$ cat src/rtl/mem_write_buffer.sv
// mem_write_buffer: posted-write FIFO with read forwarding and write coalescing between cache and RAM
module mem_write_buffer #(
  parameter int DEPTH  = 4,
  parameter int ADDR_W = 32,
  parameter int DATA_W = 32
) (
  input  logic                       clk,
  input  logic                       rst,
  input  logic [ADDR_W-1:0]          cache_req_addr,
  input  logic [DATA_W-1:0]          cache_req_data,
  input  logic                       cache_req_wen,
  input  logic                       cache_req_valid,
  output logic [DATA_W-1:0]          cache_res_data,
  output logic                       cache_res_valid,
  output logic [ADDR_W-1:0]          ram_req_addr,
  output logic [DATA_W-1:0]          ram_req_data,
  output logic                       ram_req_wen,
  output logic                       ram_req_valid,
  input  logic [DATA_W-1:0]          ram_res_data,
  input  logic                       ram_res_valid,
  output logic [$clog2(DEPTH+1)-1:0] buf_count
);
  localparam int PW = $clog2(DEPTH);
  localparam int CW = $clog2(DEPTH+1);
  typedef enum logic [1:0] {IDLE, RESP, DRAIN, READ} state_t;
  state_t state, state_nx;
  logic [ADDR_W-1:0] addr_q [DEPTH];
  logic [DATA_W-1:0] data_q [DEPTH];
  logic [DEPTH-1:0] vld;
  logic [PW-1:0] head, tail, hit_idx;
  logic hit, idle_req, rd_hit, wr_hit, push, rd_miss, start_drain, pop, rd_done;
  always_comb begin
    hit = 1'b0;
    hit_idx = '0;
    for (int i = 0; i < DEPTH; i++)
      if (vld[i] && addr_q[i] == cache_req_addr) begin
        hit = 1'b1;
        hit_idx = PW'(i);
      end
  end
  always_comb begin
    idle_req    = state == IDLE && cache_req_valid;
    rd_hit      = idle_req && !cache_req_wen && hit;
    wr_hit      = idle_req && cache_req_wen && hit;
    push        = idle_req && cache_req_wen && !hit && buf_count != CW'(DEPTH);
    rd_miss     = idle_req && !cache_req_wen && !hit;
    start_drain = state == IDLE && !(rd_hit || wr_hit || push || rd_miss) && buf_count != '0;
    pop         = state == DRAIN && ram_res_valid;
    rd_done     = state == READ && ram_res_valid;
  end
  always_ff @(posedge clk or posedge rst)
    if (rst) state <= IDLE;
    else     state <= state_nx;
  always_comb
    state_nx = (rd_hit || wr_hit || push || rd_done) ? RESP :
               rd_miss                               ? READ :
               start_drain                           ? DRAIN :
               (pop || state == RESP)                ? IDLE : state;
  always_comb cache_res_valid = state == RESP;
  // Entry storage needs no reset: the valid bits alone define occupancy
  always_ff @(posedge clk) begin
    if (push) begin
      addr_q[tail] <= cache_req_addr;
      data_q[tail] <= cache_req_data;
    end
    if (wr_hit) data_q[hit_idx] <= cache_req_data;
  end
  always_ff @(posedge clk or posedge rst)
    if (rst) begin
      vld            <= '0;
      head           <= '0;
      tail           <= '0;
      buf_count      <= '0;
      cache_res_data <= '0;
      ram_req_addr   <= '0;
      ram_req_data   <= '0;
      ram_req_wen    <= 1'b0;
      ram_req_valid  <= 1'b0;
    end else begin
      if (rd_hit) cache_res_data <= data_q[hit_idx];
      if (push) begin
        vld[tail] <= 1'b1;
        tail      <= tail + PW'(1);
        buf_count <= buf_count + CW'(1);
      end
      if (rd_miss) begin
        ram_req_addr  <= cache_req_addr;
        ram_req_wen   <= 1'b0;
        ram_req_valid <= 1'b1;
      end
      if (start_drain) begin
        ram_req_addr  <= addr_q[head];
        ram_req_data  <= data_q[head];
        ram_req_wen   <= 1'b1;
        ram_req_valid <= 1'b1;
      end
      if (pop) begin
        vld[head]     <= 1'b0;
        head          <= head + PW'(1);
        buf_count     <= buf_count - CW'(1);
        ram_req_valid <= 1'b0;
      end
      if (rd_done) begin
        cache_res_data <= ram_res_data;
        ram_req_valid  <= 1'b0;
      end
    end
endmodule

$ cat config.mk
export PLATFORM = ihp-sg13g2
export DESIGN_NAME = mem_write_buffer
export DESIGN_NICKNAME = d
export VERILOG_FILES = /design/src/rtl/mem_write_buffer.sv
export SDC_FILE = /design/constraint.sdc
export NUM_CORES = 1
export LEC_CHECK = 0
export BUFFER_PORTS_ARGS = -buffer_cell sg13g2_buf_1
export CAP_MARGIN = 25
export CORE_MARGIN = 35
export CORE_UTILIZATION = 27
export DETAILED_ROUTE_END_ITERATION = 8
export PLACE_DENSITY = 0.43
export SYNTH_ARGS = -nofsm -noshare
export SYNTH_HDL_FRONTEND = slang
export SYNTH_SLANG_ARGS = --single-unit
$ cat constraint.sdc
create_clock -name clk -period 5 [get_ports clk]
set_input_delay 0 -clock clk [delete_from_list [all_inputs] [get_ports clk]]
set_output_delay 0 -clock clk [all_outputs]
set_load 0.05 [all_outputs]
## Word-level counts from Yosys, hierarchy flattened

Memory sizes are Yosys's and may differ from the RTL's. A register that Yosys moved wholly into a read port is not among the register bits.
Cells that the tools add are included.

| storage, ports and cells | value |
|---|---|
| bits in registers | 79 |
| memory bits (writable) | 256 |
| memories | 2 |

| operators by class | value |
|---|---|
| add/sub/neg operators | 4 |
| magnitude comparators | 4 |
| equality and inequality tests | 8 |
| mux-type cells | 36 |
| bitwise operators | 3 |
| reduce and logical (&&, ||, !) cells | 34 |

Memory list:

| memory | words | width | read ports | clocked after Yosys merged registers in | write ports | RTL line | RTL |
|---|---|---|---|---|---|---|---|
| addr_q | 4 | 32 | 5 | 0 | 1 | 27 | `logic [ADDR_W-1:0] addr_q [DEPTH];` |
| data_q | 4 | 32 | 2 | 1 | 1 | 28 | `logic [DATA_W-1:0] data_q [DEPTH];` |

Operators with widths:

| operator | number |
|---|---|
| $mux 32 | 5 |
| $eq 32x32->1 | 4 |
| $reduce_or 32->1 | 1 |
| $logic_and 1x1->1 | 18 |
| $mux 1 | 18 |
| $mux 2 | 7 |
| $mux 4 | 2 |
| $reduce_bool 4->1 | 2 |
| $lt 2x3->1 const B | 2 |
| $mux 3 | 2 |
| $reduce_bool 2->1 | 3 |
| $logic_or 1x1->1 | 5 |
| $add 2x1->2 const B | 2 |
| $and 4x4->4 | 1 |
| $demux 1 s2 | 2 |
| $eq 2x2->1 const B | 2 |
| $ge 2x1->1 const B | 2 |
| $not 4->4 | 1 |
| $or 4x4->4 | 1 |
| $add 3x1->3 const B | 1 |
| $logic_not 1->1 | 3 |
| $ne 3x3->1 const B | 1 |
| $reduce_bool 3->1 | 1 |
| $sub 3x1->3 const B | 1 |
| other kinds (2) | 2 |

## Longest topological paths before layout

Gate-level depths: netlist of the first run.
An unclocked memory read counts as a cell.

| depth | value |
|---|---|
| depth after elaboration | 18 |
| gate-level depth with buffers | 14 |
| depth with buffers taken out | 8 |

## Worst setup path before layout of the first run

OpenSTA, ideal clock, no wires.

| path | value |
|---|---|
| path type | register to register |
| start point | mem addr_q[1][22] |
| end point | reg ram_req_addr[0] |
| library setup time | 0.127 ns |
| arrival time | 1.503 ns |
| data required time | 4.873 ns |
| path slack | 3.370 ns |
| cell stages (with the launch flop) | 15 |
| path buffers | 6 |
| period minus slack after synthesis | 1.630 ns |
| path through | dfrbpq_1 > buf_1 > xnor2_1 > and4_1 > nand4_1 > or4_1 > buf_4 > nand4_1 > buf_8 > o21ai_1 > buf_4 > or2_1 > buf_8 > buf_16 > o21ai_1 |

RTL lines:

| element | RTL line | RTL |
|---|---|---|
| from (decl) | 27 |  |
| to (signal assigned) | 87 | `ram_req_addr <= cache_req_addr;` |
| to (signal assigned) | 92 | `ram_req_addr <= addr_q[head];` |
| to (decl) | 15 | `output logic [ADDR_W-1:0] ram_req_addr,` |

## Worst setup path in the final report of the first run

| path | value |
|---|---|
| start point | in cache_req_addr[23] |
| end point | reg ram_req_addr[6] |

| between the ends | value |
|---|---|
| cells in the longest elaborated chain, start to end | 15 |

RTL lines:

| element | RTL line | RTL |
|---|---|---|
| from (decl) | 9 | `input logic [ADDR_W-1:0] cache_req_addr,` |
| $eq 32x32->1 | 36 | `if (vld[i] && addr_q[i] == cache_req_addr) begin` |
| $logic_and 1x1->1 | 36 |  |
| $mux 1 (3 in series) | 36 |  |
| $mux 1 * | 36 |  |
| $logic_not 1->1 | 45, 46 |  |
| $logic_and 1x1->1 (2 in series) | 45 | `push = idle_req && cache_req_wen && !hit && buf_count != CW'(DEPTH);` |
| $logic_or 1x1->1 (2 in series) | 47 | `start_drain = state == IDLE && !(rd_hit \|\| wr_hit \|\| push \|\| rd_miss) && buf_count != '0;` |
| $logic_not 1->1 | 47 |  |
| $logic_and 1x1->1 (2 in series) | 47 |  |
| $mux 32 / $reduce_bool 2->1 (equally long branches) | - |  |

Every way passes the cells marked *; elsewhere a longest branch is shown, timed or not.
A chain may end at the register's enable or synchronous reset.

==> out/metrics.yaml, run 1 <==
power.leakage_nw: 5640
grt_usage: 0.0604
detail-route-antenna-nets: 0
synthTopCellsByArea: "dfrbpq_1, mux2_1, mux4_1"
worstPathArrival_ns: 3.27
drive_gt1_frac: 0.0289
tritoncts: "built"
rows: 94
grt_pass1_wl_um: 124000
skew_ns: 0.00673
overflow: 0
ctsLongestPathBuffers: 3
multi_input_area_um2: 14600
drc: 0
htreeDepth: 3
synth_top_cell_area_share: 0.515
die_w_um: 430
drv_slew: 0
startpoint_type: "input port"
max_freq_mhz: 322
initial_utilization: 0.273
diodes: 0
post-dp-hpwl_um: 70000
postSynthCellCount: 1555
slew_headroom: 0.705
crit_required_ns: 5.16
ys_seq_area_frac: 0.515
area_delta_synth_final_pct: 18.6
cts-root-buf: "buf_16"
taps: 0
tightest_slew_ns: 0.741
drt_pass1_iterations: 4
finalCritPeriodShare: 0.621
fin_tns_setup_ns: 0
hold_path_class: "input port to async pin"
yosysMostFrequentCell: "dfrbpq_1"
clock_latency_ns: 0.29
wl_um: 87400
total_power_w: 0.0133
cts_buffers: 55
yosys.area.top_type: "dfrbpq_1"
clkSinkCount: 367
cp_max_fo: 8
status: "complete, no violations"
coreArea_um2: 128000
power.density_nw_per_um2: 320
cts.clk_slew.worst_paths_ns: 0.03
ys_warn_count: 1
wl_per_cell_um: 40.1
synth_flop_cell: "dfrbpq_1"
nets: 2281
grt_pass1_vias: 14552
grt_max_degree: 9
boundaryPins: 203
min_period_ns: 3.10
io_buffer_count: 202
setup_viol: 0
ir_drop_v: 0.00632
crit_path_end_kind: "flip-flop"
syn_area_per_cell_um2: 22.5
antenna_found_initial: 0
final-seq-area_um2: 18000
synth_area_um2: 34900
maxCapViolCount: 0
gp_congestion: 0.529
drt_iter0_drc: 471
crit_type: "input port to flip-flop"
synth_seq_cells: 367
ys_types: 34
viasPerCell: 6.03
drv_fanout: 0
cts_setup_buffers: 0
hold_viol_final: 0
rsz0062_at_grt: "no"
synth_common_cells: "dfrbpq_1, mux2_1, xor2_1"
num_vias: 13149
fill_cells: 8174
die_y_um: 430
die_area_um2: 185000
critical path, cell delays in order:
cell,delay [ns]
dlygate4sd3_1,0.35
buf_1,0.16
buf_1,0.18
xor2_1,0.26
nor4_2,0.09
nand4_1,0.06
or4_1,0.22
nand4_1,0.22
buf_1,0.19
nor2b_1,0.51
or2_1,0.29
buf_1,0.24
buf_1,0.18
buf_1,0.21
o21ai_1,0.09
state kept, by name (all words and copies together) (netlist names), 2 cells and up:
register / flops
tail: 2
ram_req_data: 32
addr_q: 128
head: 2
cache_res_data: 32
data_q: 128
ram_req_addr: 32
state: 2
buf_count: 3
vld: 4
layout by cell type, fill, tap and decap left out, types with 5 or more instances in the layout:
| master | instances |
|---|---|
| dfrbpq_1 | 367 |
| buf_1 | 363 |
| mux2_1 | 321 |
| tiehi | 256 |
| xor2_1 | 112 |
| o21ai_1 | 98 |
| dlygate4sd3_1 | 84 |
| inv_1 | 75 |
| mux4_1 | 64 |
| buf_16 | 57 |
| nor4_1 | 47 |
| nand2_1 | 42 |
| nand3_1 | 39 |
| a21oi_1 | 38 |
| a22oi_1 | 37 |
| nor2b_1 | 34 |
| nand2b_1 | 34 |
| xnor2_1 | 24 |
| nor2_1 | 16 |
| nor3_1 | 15 |
| nand4_1 | 13 |
| and2_1 | 9 |
| nand3b_1 | 7 |
| a21o_1 | 6 |
| or4_1 | 5 |
per-stage QoR:
| stage | instances | instance area [um2] | util | hold WS (ns) | worst slack, ns |
|---|---|---|---|---|---|
| finish | 2181 | 41400 | 0.324 | 0.0610 | 1.90 |
| detailed placement | 2039 | 37500 | 0.293 | 0.192 | 1.91 |
| global route | 2181 | 41400 | 0.324 | 0.0341 | 1.63 |
| CTS | 2181 | 41400 | 0.324 | 0.0107 | 1.87 |
| global placement | 2039 | 37500 | 0.293 | 0.192 | 1.99 |
| floorplan | 1810 | 36800 | - | 0.0738 | 2.89 |
where the power goes:
part           switching, W  total (W)  internal (W)
clock network      0.000916    0.00258       0.00166
logic               0.00212    0.00403       0.00191
registers          0.000715    0.00666       0.00594
routing by layer:
layer   share of wire  GRT usage  wire (um)  up-vias
Metal1              -          -          -     6881
Metal2           0.52      0.141      45300     6136
Metal3           0.47      0.104      41200      132
Metal4          0.011  0.0000225        981        0
Metal5              0          0          0        -
final timing paths:
kind	slack, ns	cells after the start	end	startpoint
max in group asynchronous	3.67	7	cache_res_data[25]	rst
min in group clk	0.11	3	addr_q[1][10]	cache_req_addr[10]
worst min register to register	0.30	2	ram_req_addr[8]	ram_req_addr[8]
worst min-delay path	0.06	2	cache_res_data[5]	rst
worst max-delay path	1.90	15	ram_req_addr[6]	cache_req_addr[23]
worst max register to register	2.06	12	ram_req_addr[6]	addr_q[1][24]
what timing repair did:
action                                 4_1_cts  5_1_grt
hold buffers                                84        0
resized for setup                            0        0
endpoints found under the hold margin      213        0
cell type report:
cell class              instances  share of cell area
multi-input cells             975               0.351
clock buffers                  57              0.0624
tie cells                     256              0.0448
clock inverters                 1            0.000131
repair buffers                451              0.0976
inverters                      74             0.00972
flip-flops and latches        367               0.434
cells by family after synthesis:
family | after synthesis | synth area share
buf+inv | 212 | 0.0685
other cells | 1 | 0.000208
xor+xnor | 136 | 0.0565
simple gates | 274 | 0.0742
mux | 385 | 0.237
flops | 367 | 0.515
compound gates | 180 | 0.0494
(Power assumes the default switching activity.)
==> inputs of run 2 (changes only) <==
Settings changed: PLACE_DENSITY 0.43 to 0.44.
Clock period 5 ns to 2.55 ns, I/O delays scaled along.
==> run 2 against run 1 <==
Net effect:
- via count rose by 0.59%
- count of clock-buffer cells in the layout unchanged
- largest cell class unchanged
- die area did not move
- setup slack got worse by 1.8 ns
- sequential share of layout area shrank 0.50 points
- sequential power up 97%
==> out/metrics.yaml, run 2 (synthesis results as in run 1) <==
detail-route-antenna-nets: 0  # unchanged
finalCritPeriodShare: 0.946
fin_tns_setup_ns: 0  # unchanged
ctsLongestPathBuffers: 3  # unchanged
crit_required_ns: 2.72  # was 5.16 ns
drv_slew: 0  # unchanged
drt_pass1_iterations: 4  # unchanged
viasPerCell: 5.99  # was 6.03
initial_utilization: 0.273  # unchanged
ir_drop_v: 0.00638  # was 0.00632 V
die_area_um2: 185000  # unchanged
gp_congestion: 0.521  # was 0.529
crit_path_frequent_cell: "buf_1"  # unchanged
dr_wl_metal3_um: 42000  # was 41200 um
fill_cells: 8132  # was 8174
final_common_cell: "dfrbpq_1"  # unchanged
path_buf_inv: 5  # was 7
drive_gt1_frac: 0.0466  # was 0.0289
cp_max_fo: 7  # was 8
crit_slowest_cell: "dlygate4sd3_1"  # was nor2b_1
drv_fanout: 0  # unchanged
slew_headroom: 0.802  # was 0.705
diodes: 0  # unchanged
crit_family: "buffers and inverters"  # unchanged
drc: 0  # unchanged
wl_um: 89000  # was 87400 um
hold_path_class: "input port to flip-flop"  # was input port to async pin
hold_viol_final: 0  # unchanged
final_util: 0.328  # was 0.324
min_period_ns: 2.41
status: "complete, no violations"  # unchanged
tightest_slew_ns: 0.495  # was 0.741 ns
wl_metal4_um: 796  # was 981 um
tritoncts: "built"  # unchanged
cts-root-buf: "buf_16"  # unchanged
setup_viol: 0  # unchanged
final_cell_mix: "dfrbpq_1, buf_1, mux2_1"  # unchanged
clkSinkCount: 367  # unchanged
coreArea_um2: 128000  # unchanged
grt_pass1_wl_um: 126000  # was 124000 um
rsz0062_at_grt: "no"  # unchanged
wl_metal2_um: 46200  # was 45300 um
drt_iter0_drc: 512  # was 471
grt_max_degree: 9  # unchanged
crit_path_end_kind: "flip-flop"  # unchanged
area_delta_synth_final_pct: 20.0  # was 18.6%
die_y_um: 430  # unchanged
startpoint_type: "input port"  # unchanged
boundaryPins: 203  # unchanged
max_stage_delay_ns: 0.34  # was 0.51 ns
crit_type: "input port to flip-flop"  # unchanged
post-dp-hpwl_um: 71300  # was 70000 um
max_freq_mhz: 415
grt_pass1_vias: 14742  # was 14552
worstPathArrival_ns: 2.58  # was 3.27 ns
nets: 2308  # was 2281
die_w_um: 430  # unchanged
cts.clk_slew.worst_paths_ns: 0.02  # was 0.03 ns
skew_ns: 0.0144  # was 0.00673 ns
taps: 0  # unchanged
maxCapViolCount: 0  # unchanged
antenna_found_initial: 0  # unchanged
grt_usage: 0.0616  # was 0.0604
io_buffer_count: 202  # unchanged
clock_latency_ns: 0.29  # about the same
power.leakage_nw: 5620  # was 5640 nW
top_regs: "addr_q (128), data_q (128)"  # unchanged
path_cells: "dlygate4sd3_1 -> buf_1 -> xor2_1 -> nor4_1 -> nand4_1 -> or4_1 -> buf_1 -> buf_1 -> buf_1 -> mux2_1 -> o21ai_1 -> nand3_1 -> nor2b_1"  # was dlygate4sd3_1 -> buf_1 -> buf_1 -> xor2_1 -> nor4_2 -> nand4_1 -> or4_1 -> nand4_1 -> buf_1 -> nor2b_1 -> or2_1 -> buf_1 -> buf_1 -> buf_1 -> o21ai_1
power.density_nw_per_um2: 624  # was 320 nW/um2
num_vias: 13227  # was 13149
wl_per_cell_um: 40.3  # was 40.1 um
rows: 94  # unchanged
cts_buffers: 55  # unchanged
whs_ns: 0.0606  # was 0.0610 ns
overflow: 0  # unchanged
htreeDepth: 3  # unchanged
[run 2: repair_timing]
| item | CTS | global route |
|---|---|---|
| endpoints found under the hold margin | 190 | 0 |
| gates cloned | 0 | 0 |
| setup buffers | 0 | 0 |
| hold buffers | 85 | 0 |
| resized for setup | 1 | 3 |
| setup endpoints to repair | 19 | 80 |
[run 2: metal layers]
metal | vias up | share of wire | global-route usage
Metal1 | 6940 | - | -
Metal2 | 6154 | 0.52 | 0.143
Metal3 | 133 | 0.47 | 0.107
Metal4 | 0 | 0.0089 | 0.000158
Metal5 | - | 0 | 0
[run 2: layout make-up]
class | instances | area [um2] | area share
Sequential cell | 367 | 18000 | 0.429
Multi-Input combinational cell | 975 | 14600 | 0.348
Timing Repair Buffer | 478 | 4500 | 0.107
Clock buffer | 57 | 2590 | 0.0617
Tie cell | 256 | 1860 | 0.0443
Inverter | 74 | 403 | 0.00961
Clock inverter | 1 | 5.44 | 0.000130
[run 2: through the flow]
step / setup slack [ns] / std cells / power [W] / cell area (um2)
4_1_cts: 0.00328 / 2208 / 0.0263 / 41900
3_5_place_dp: -0.129 / 2065 / 0.0212 / 37900
3_3_place_gp: -0.148 / 2065 / 0.0211 / 37900
6_report: 0.138 / 2208 / 0.0261 / 41900
5_1_grt: 0.00815 / 2208 / 0.0273 / 41900
2_1_floorplan: 0.437 / 1810 / 0.0188 / 36800
[run 2: worst paths after layout]
path                       cells past startpoint            endpoint  slack [ns]               start
max in group asynchronous                      6  cache_res_data[30]        1.58                 rst
max reg2reg                                   11  cache_res_data[12]        0.22       addr_q[1][30]
min                                            3     ram_req_addr[4]        0.06   cache_req_addr[4]
min in group asynchronous                      2     ram_req_data[5]        0.19                 rst
max                                           13  cache_res_data[12]        0.14  cache_req_addr[30]
min reg2reg                                    2    ram_req_addr[10]        0.30    ram_req_addr[10]
[run 2: worst reg2reg max path: stages (launching register included)]
cell	delay (ns)
dfrbpq_1	0.21
xor2_1	0.16
nor4_1	0.22
nand4_1	0.15
or4_1	0.32
buf_1	0.17
buf_1	0.21
buf_1	0.25
mux2_1	0.18
o21ai_1	0.10
nand3_1	0.14
nor2b_1	0.10
[run 2: power breakdown]
part           internal (W)  total, W  switching (W)
logic               0.00383   0.00804        0.00421
clock network       0.00325   0.00504        0.00179
registers            0.0117    0.0131        0.00141
total                0.0187    0.0261        0.00740
==> inputs of run 3 (changes only) <==
Settings changed: BUFFER_PORTS_ARGS -buffer_cell sg13g2_buf_1 to -buffer_cell sg13g2_buf_2, CORE_MARGIN 35 to 20.
==> run 3 against run 2 <==
Net effect:
- register-to-register slack lost 0.02 ns
- clock power is essentially flat
- cell count grew 1.0%
- largest cell class unchanged
- largest power group unchanged
==> out/metrics.yaml, run 3 (synthesis results as in run 1) <==
status: "complete, no violations"  # unchanged
crit_path_frequent_cell: "buf_2"  # was buf_1
pwr-share-comb: 0.311  # was 0.307
power.leakage_nw: 5600  # was 5620 nW
switchingPower_w: 0.00742  # was 0.00740 W
max_freq_mhz: 421  # was 415 MHz
drt_pass1_iterations: 4  # unchanged
rows: 94  # unchanged
crit_path_end_kind: "flip-flop"  # unchanged
total_power_w: 0.0263  # was 0.0261 W
hold_path_class: "input port to flip-flop"  # unchanged
setup_viol: 0  # unchanged
grt_max_degree: 9  # unchanged
place_ws_ns: -0.0370  # was -0.129 ns
min_period_ns: 2.38  # was 2.41 ns
wl_metal4_um: 610  # was 796 um
cts.clk_slew.worst_paths_ns: 0.03  # was 0.02 ns
drt_iter0_drc: 496  # was 512
ir_drop_v: 0.0134  # was 0.00638 V
cts-root-buf: "buf_16"  # unchanged
hold_viol_final: 0  # unchanged
gp_congestion: 0.517  # was 0.521
tritoncts: "built"  # unchanged
path_cells: "dlygate4sd3_1 -> buf_2 -> buf_1 -> xor2_1 -> nor4_1 -> nand4_1 -> nor3_2 -> buf_1 -> buf_2 -> buf_2 -> buf_2 -> a21oi_1 -> o21ai_1 -> nand3_1 -> nor2b_1"  # was dlygate4sd3_1 -> buf_1 -> xor2_1 -> nor4_1 -> nand4_1 -> or4_1 -> buf_1 -> buf_1 -> buf_1 -> mux2_1 -> o21ai_1 -> nand3_1 -> nor2b_1
worstPathArrival_ns: 2.55  # was 2.58 ns
grt_pass1_wl_um: 124000  # was 126000 um
viasPerCell: 6.01  # was 5.99
crit_type: "input port to flip-flop"  # unchanged
power.density_nw_per_um2: 619  # was 624 nW/um2
p_int_w: 0.0189  # was 0.0187 W
area_delta_synth_final_pct: 21.7  # was 20.0%
grt_pass1_vias: 14840  # was 14742
wl_metal2_um: 45000  # was 46200 um
io_buffer_count: 202  # unchanged
htreeDepth: 3  # unchanged
wl_um: 85900  # was 89000 um
fill_cells: 8103  # was 8132
clock_latency_ns: 0.30  # was 0.29 ns
pwr-share-clk: 0.193  # about the same
num_vias: 13408  # was 13227
drc: 0  # unchanged
finalCritPeriodShare: 0.931  # was 0.946
diodes: 0  # unchanged
post-dp-hpwl_um: 68600  # was 71300 um
drv_slew: 0  # unchanged
initial_utilization: 0.273  # unchanged
skew_ns: 0.0212  # was 0.0144 ns
crit_slowest_cell: "dlygate4sd3_1"  # unchanged
max_stage_delay_ns: 0.35  # was 0.34 ns
boundaryPins: 203  # unchanged
ctsLongestPathBuffers: 3  # unchanged
nets: 2331  # was 2308
swShare: 0.282  # was 0.283
antenna_found_initial: 0  # unchanged
die_w_um: 400  # was 430 um
wl_per_cell_um: 38.5  # was 40.3 um
cp_max_fo: 8  # was 7
coreArea_um2: 128000  # unchanged
final_cell_mix: "dfrbpq_1, mux2_1, tiehi"  # was dfrbpq_1, buf_1, mux2_1
seqPwrFrac: 0.497  # was 0.500
drv_fanout: 0  # unchanged
taps: 0  # unchanged
startpoint_type: "input port"  # unchanged
final_common_cell: "dfrbpq_1"  # unchanged
drive_gt1_frac: 0.141  # was 0.0466
slew_headroom: 0.827  # was 0.802
overflow: 0  # unchanged
crit_required_ns: 2.72  # about the same
cts_buffers: 55  # unchanged
dr_wl_metal3_um: 40200  # was 42000 um
maxCapViolCount: 0  # unchanged
die_area_um2: 160000  # was 185000 um2
tightest_slew_ns: 0.433  # was 0.495 ns
setup_slack_ns: 0.175  # was 0.138 ns
grt_usage: 0.0694  # was 0.0616
detail-route-antenna-nets: 0  # unchanged
die_y_um: 400  # was 430 um
top_regs: "addr_q (128), data_q (128)"  # unchanged
clkSinkCount: 367  # unchanged
rsz0062_at_grt: "no"  # unchanged
run 3: power by group through the flow:
stage	registers (W)	logic (W)	clock network, W
floorplan	0.0138	0.00506	0
global placement	0.0131	0.00812	0
detailed placement	0.0132	0.00811	0
CTS	0.0131	0.00825	0.00514
global route	0.0134	0.00883	0.00535
finish	0.0131	0.00817	0.00507
run 3: worst paths after layout:
| check | startpoint | to | slack (ns) | cells past startpoint |
|---|---|---|---|---|
| setup / recovery | cache_req_addr[30] | cache_res_data[16] | 0.17 | 15 |
| hold / removal | cache_req_addr[23] | addr_q[2][23] | 0.11 | 3 |
| setup reg to reg | addr_q[2][13] | addr_q[2][5] | 0.20 | 10 |
| hold reg to reg | ram_req_valid | ram_req_valid | 0.29 | 2 |
| max in group asynchronous | rst | cache_res_data[28] | 1.64 | 5 |
| min in group asynchronous | rst | ram_req_data[4] | 0.42 | 3 |
run 3: final cells by class:
class	count	area, um2	area share
clock buffer	57	2590	0.0608
timing repair buffer	501	5100	0.120
multi-input combinational	975	14600	0.343
inverter	74	403	0.00947
sequential	367	18000	0.423
clock inverter	1	5.44	0.000128
tie	256	1860	0.0437
run 3: repair_timing:
item                       4_1_cts  5_1_grt
setup endpoints to repair        8       53
gates resized for setup          1        6
hold endpoints to repair       211       21
hold buffers                    87        7
pin swaps                        0        2
setup buffers                    0        5
run 3: routing by layer:
metal | part of all wire | vias to the layer above | GRT usage
Metal1 | - | 6989 | -
Metal2 | 0.52 | 6306 | 0.163
Metal3 | 0.47 | 111 | 0.118
Metal4 | 0.0071 | 2 | 0.000579
Metal5 | 0.00024 | - | 0
run 3: critical path, delay by kind of cell:
kind / cells / cell delay, ns
xor+xnor: 1 / 0.19
buf+inv: 7 / 1.24
compound gates: 2 / 0.14
simple gates: 5 / 0.98
run 3: through the flow:
step / cell area, um2 / util / hold WS [ns] / cells / TNS [ns]
finish: 42500 / 0.333 / 0.111 / 2231 / 0
global route: 42500 / 0.333 / 0.00775 / 2231 / 0
CTS: 42300 / 0.331 / 0.0160 / 2219 / 0
detailed placement: 38300 / 0.300 / 0.187 / 2074 / -0.266
global placement: 38300 / 0.300 / 0.180 / 2074 / -0.00257
floorplan: 36800 / - / 0.0738 / 1810 / 0
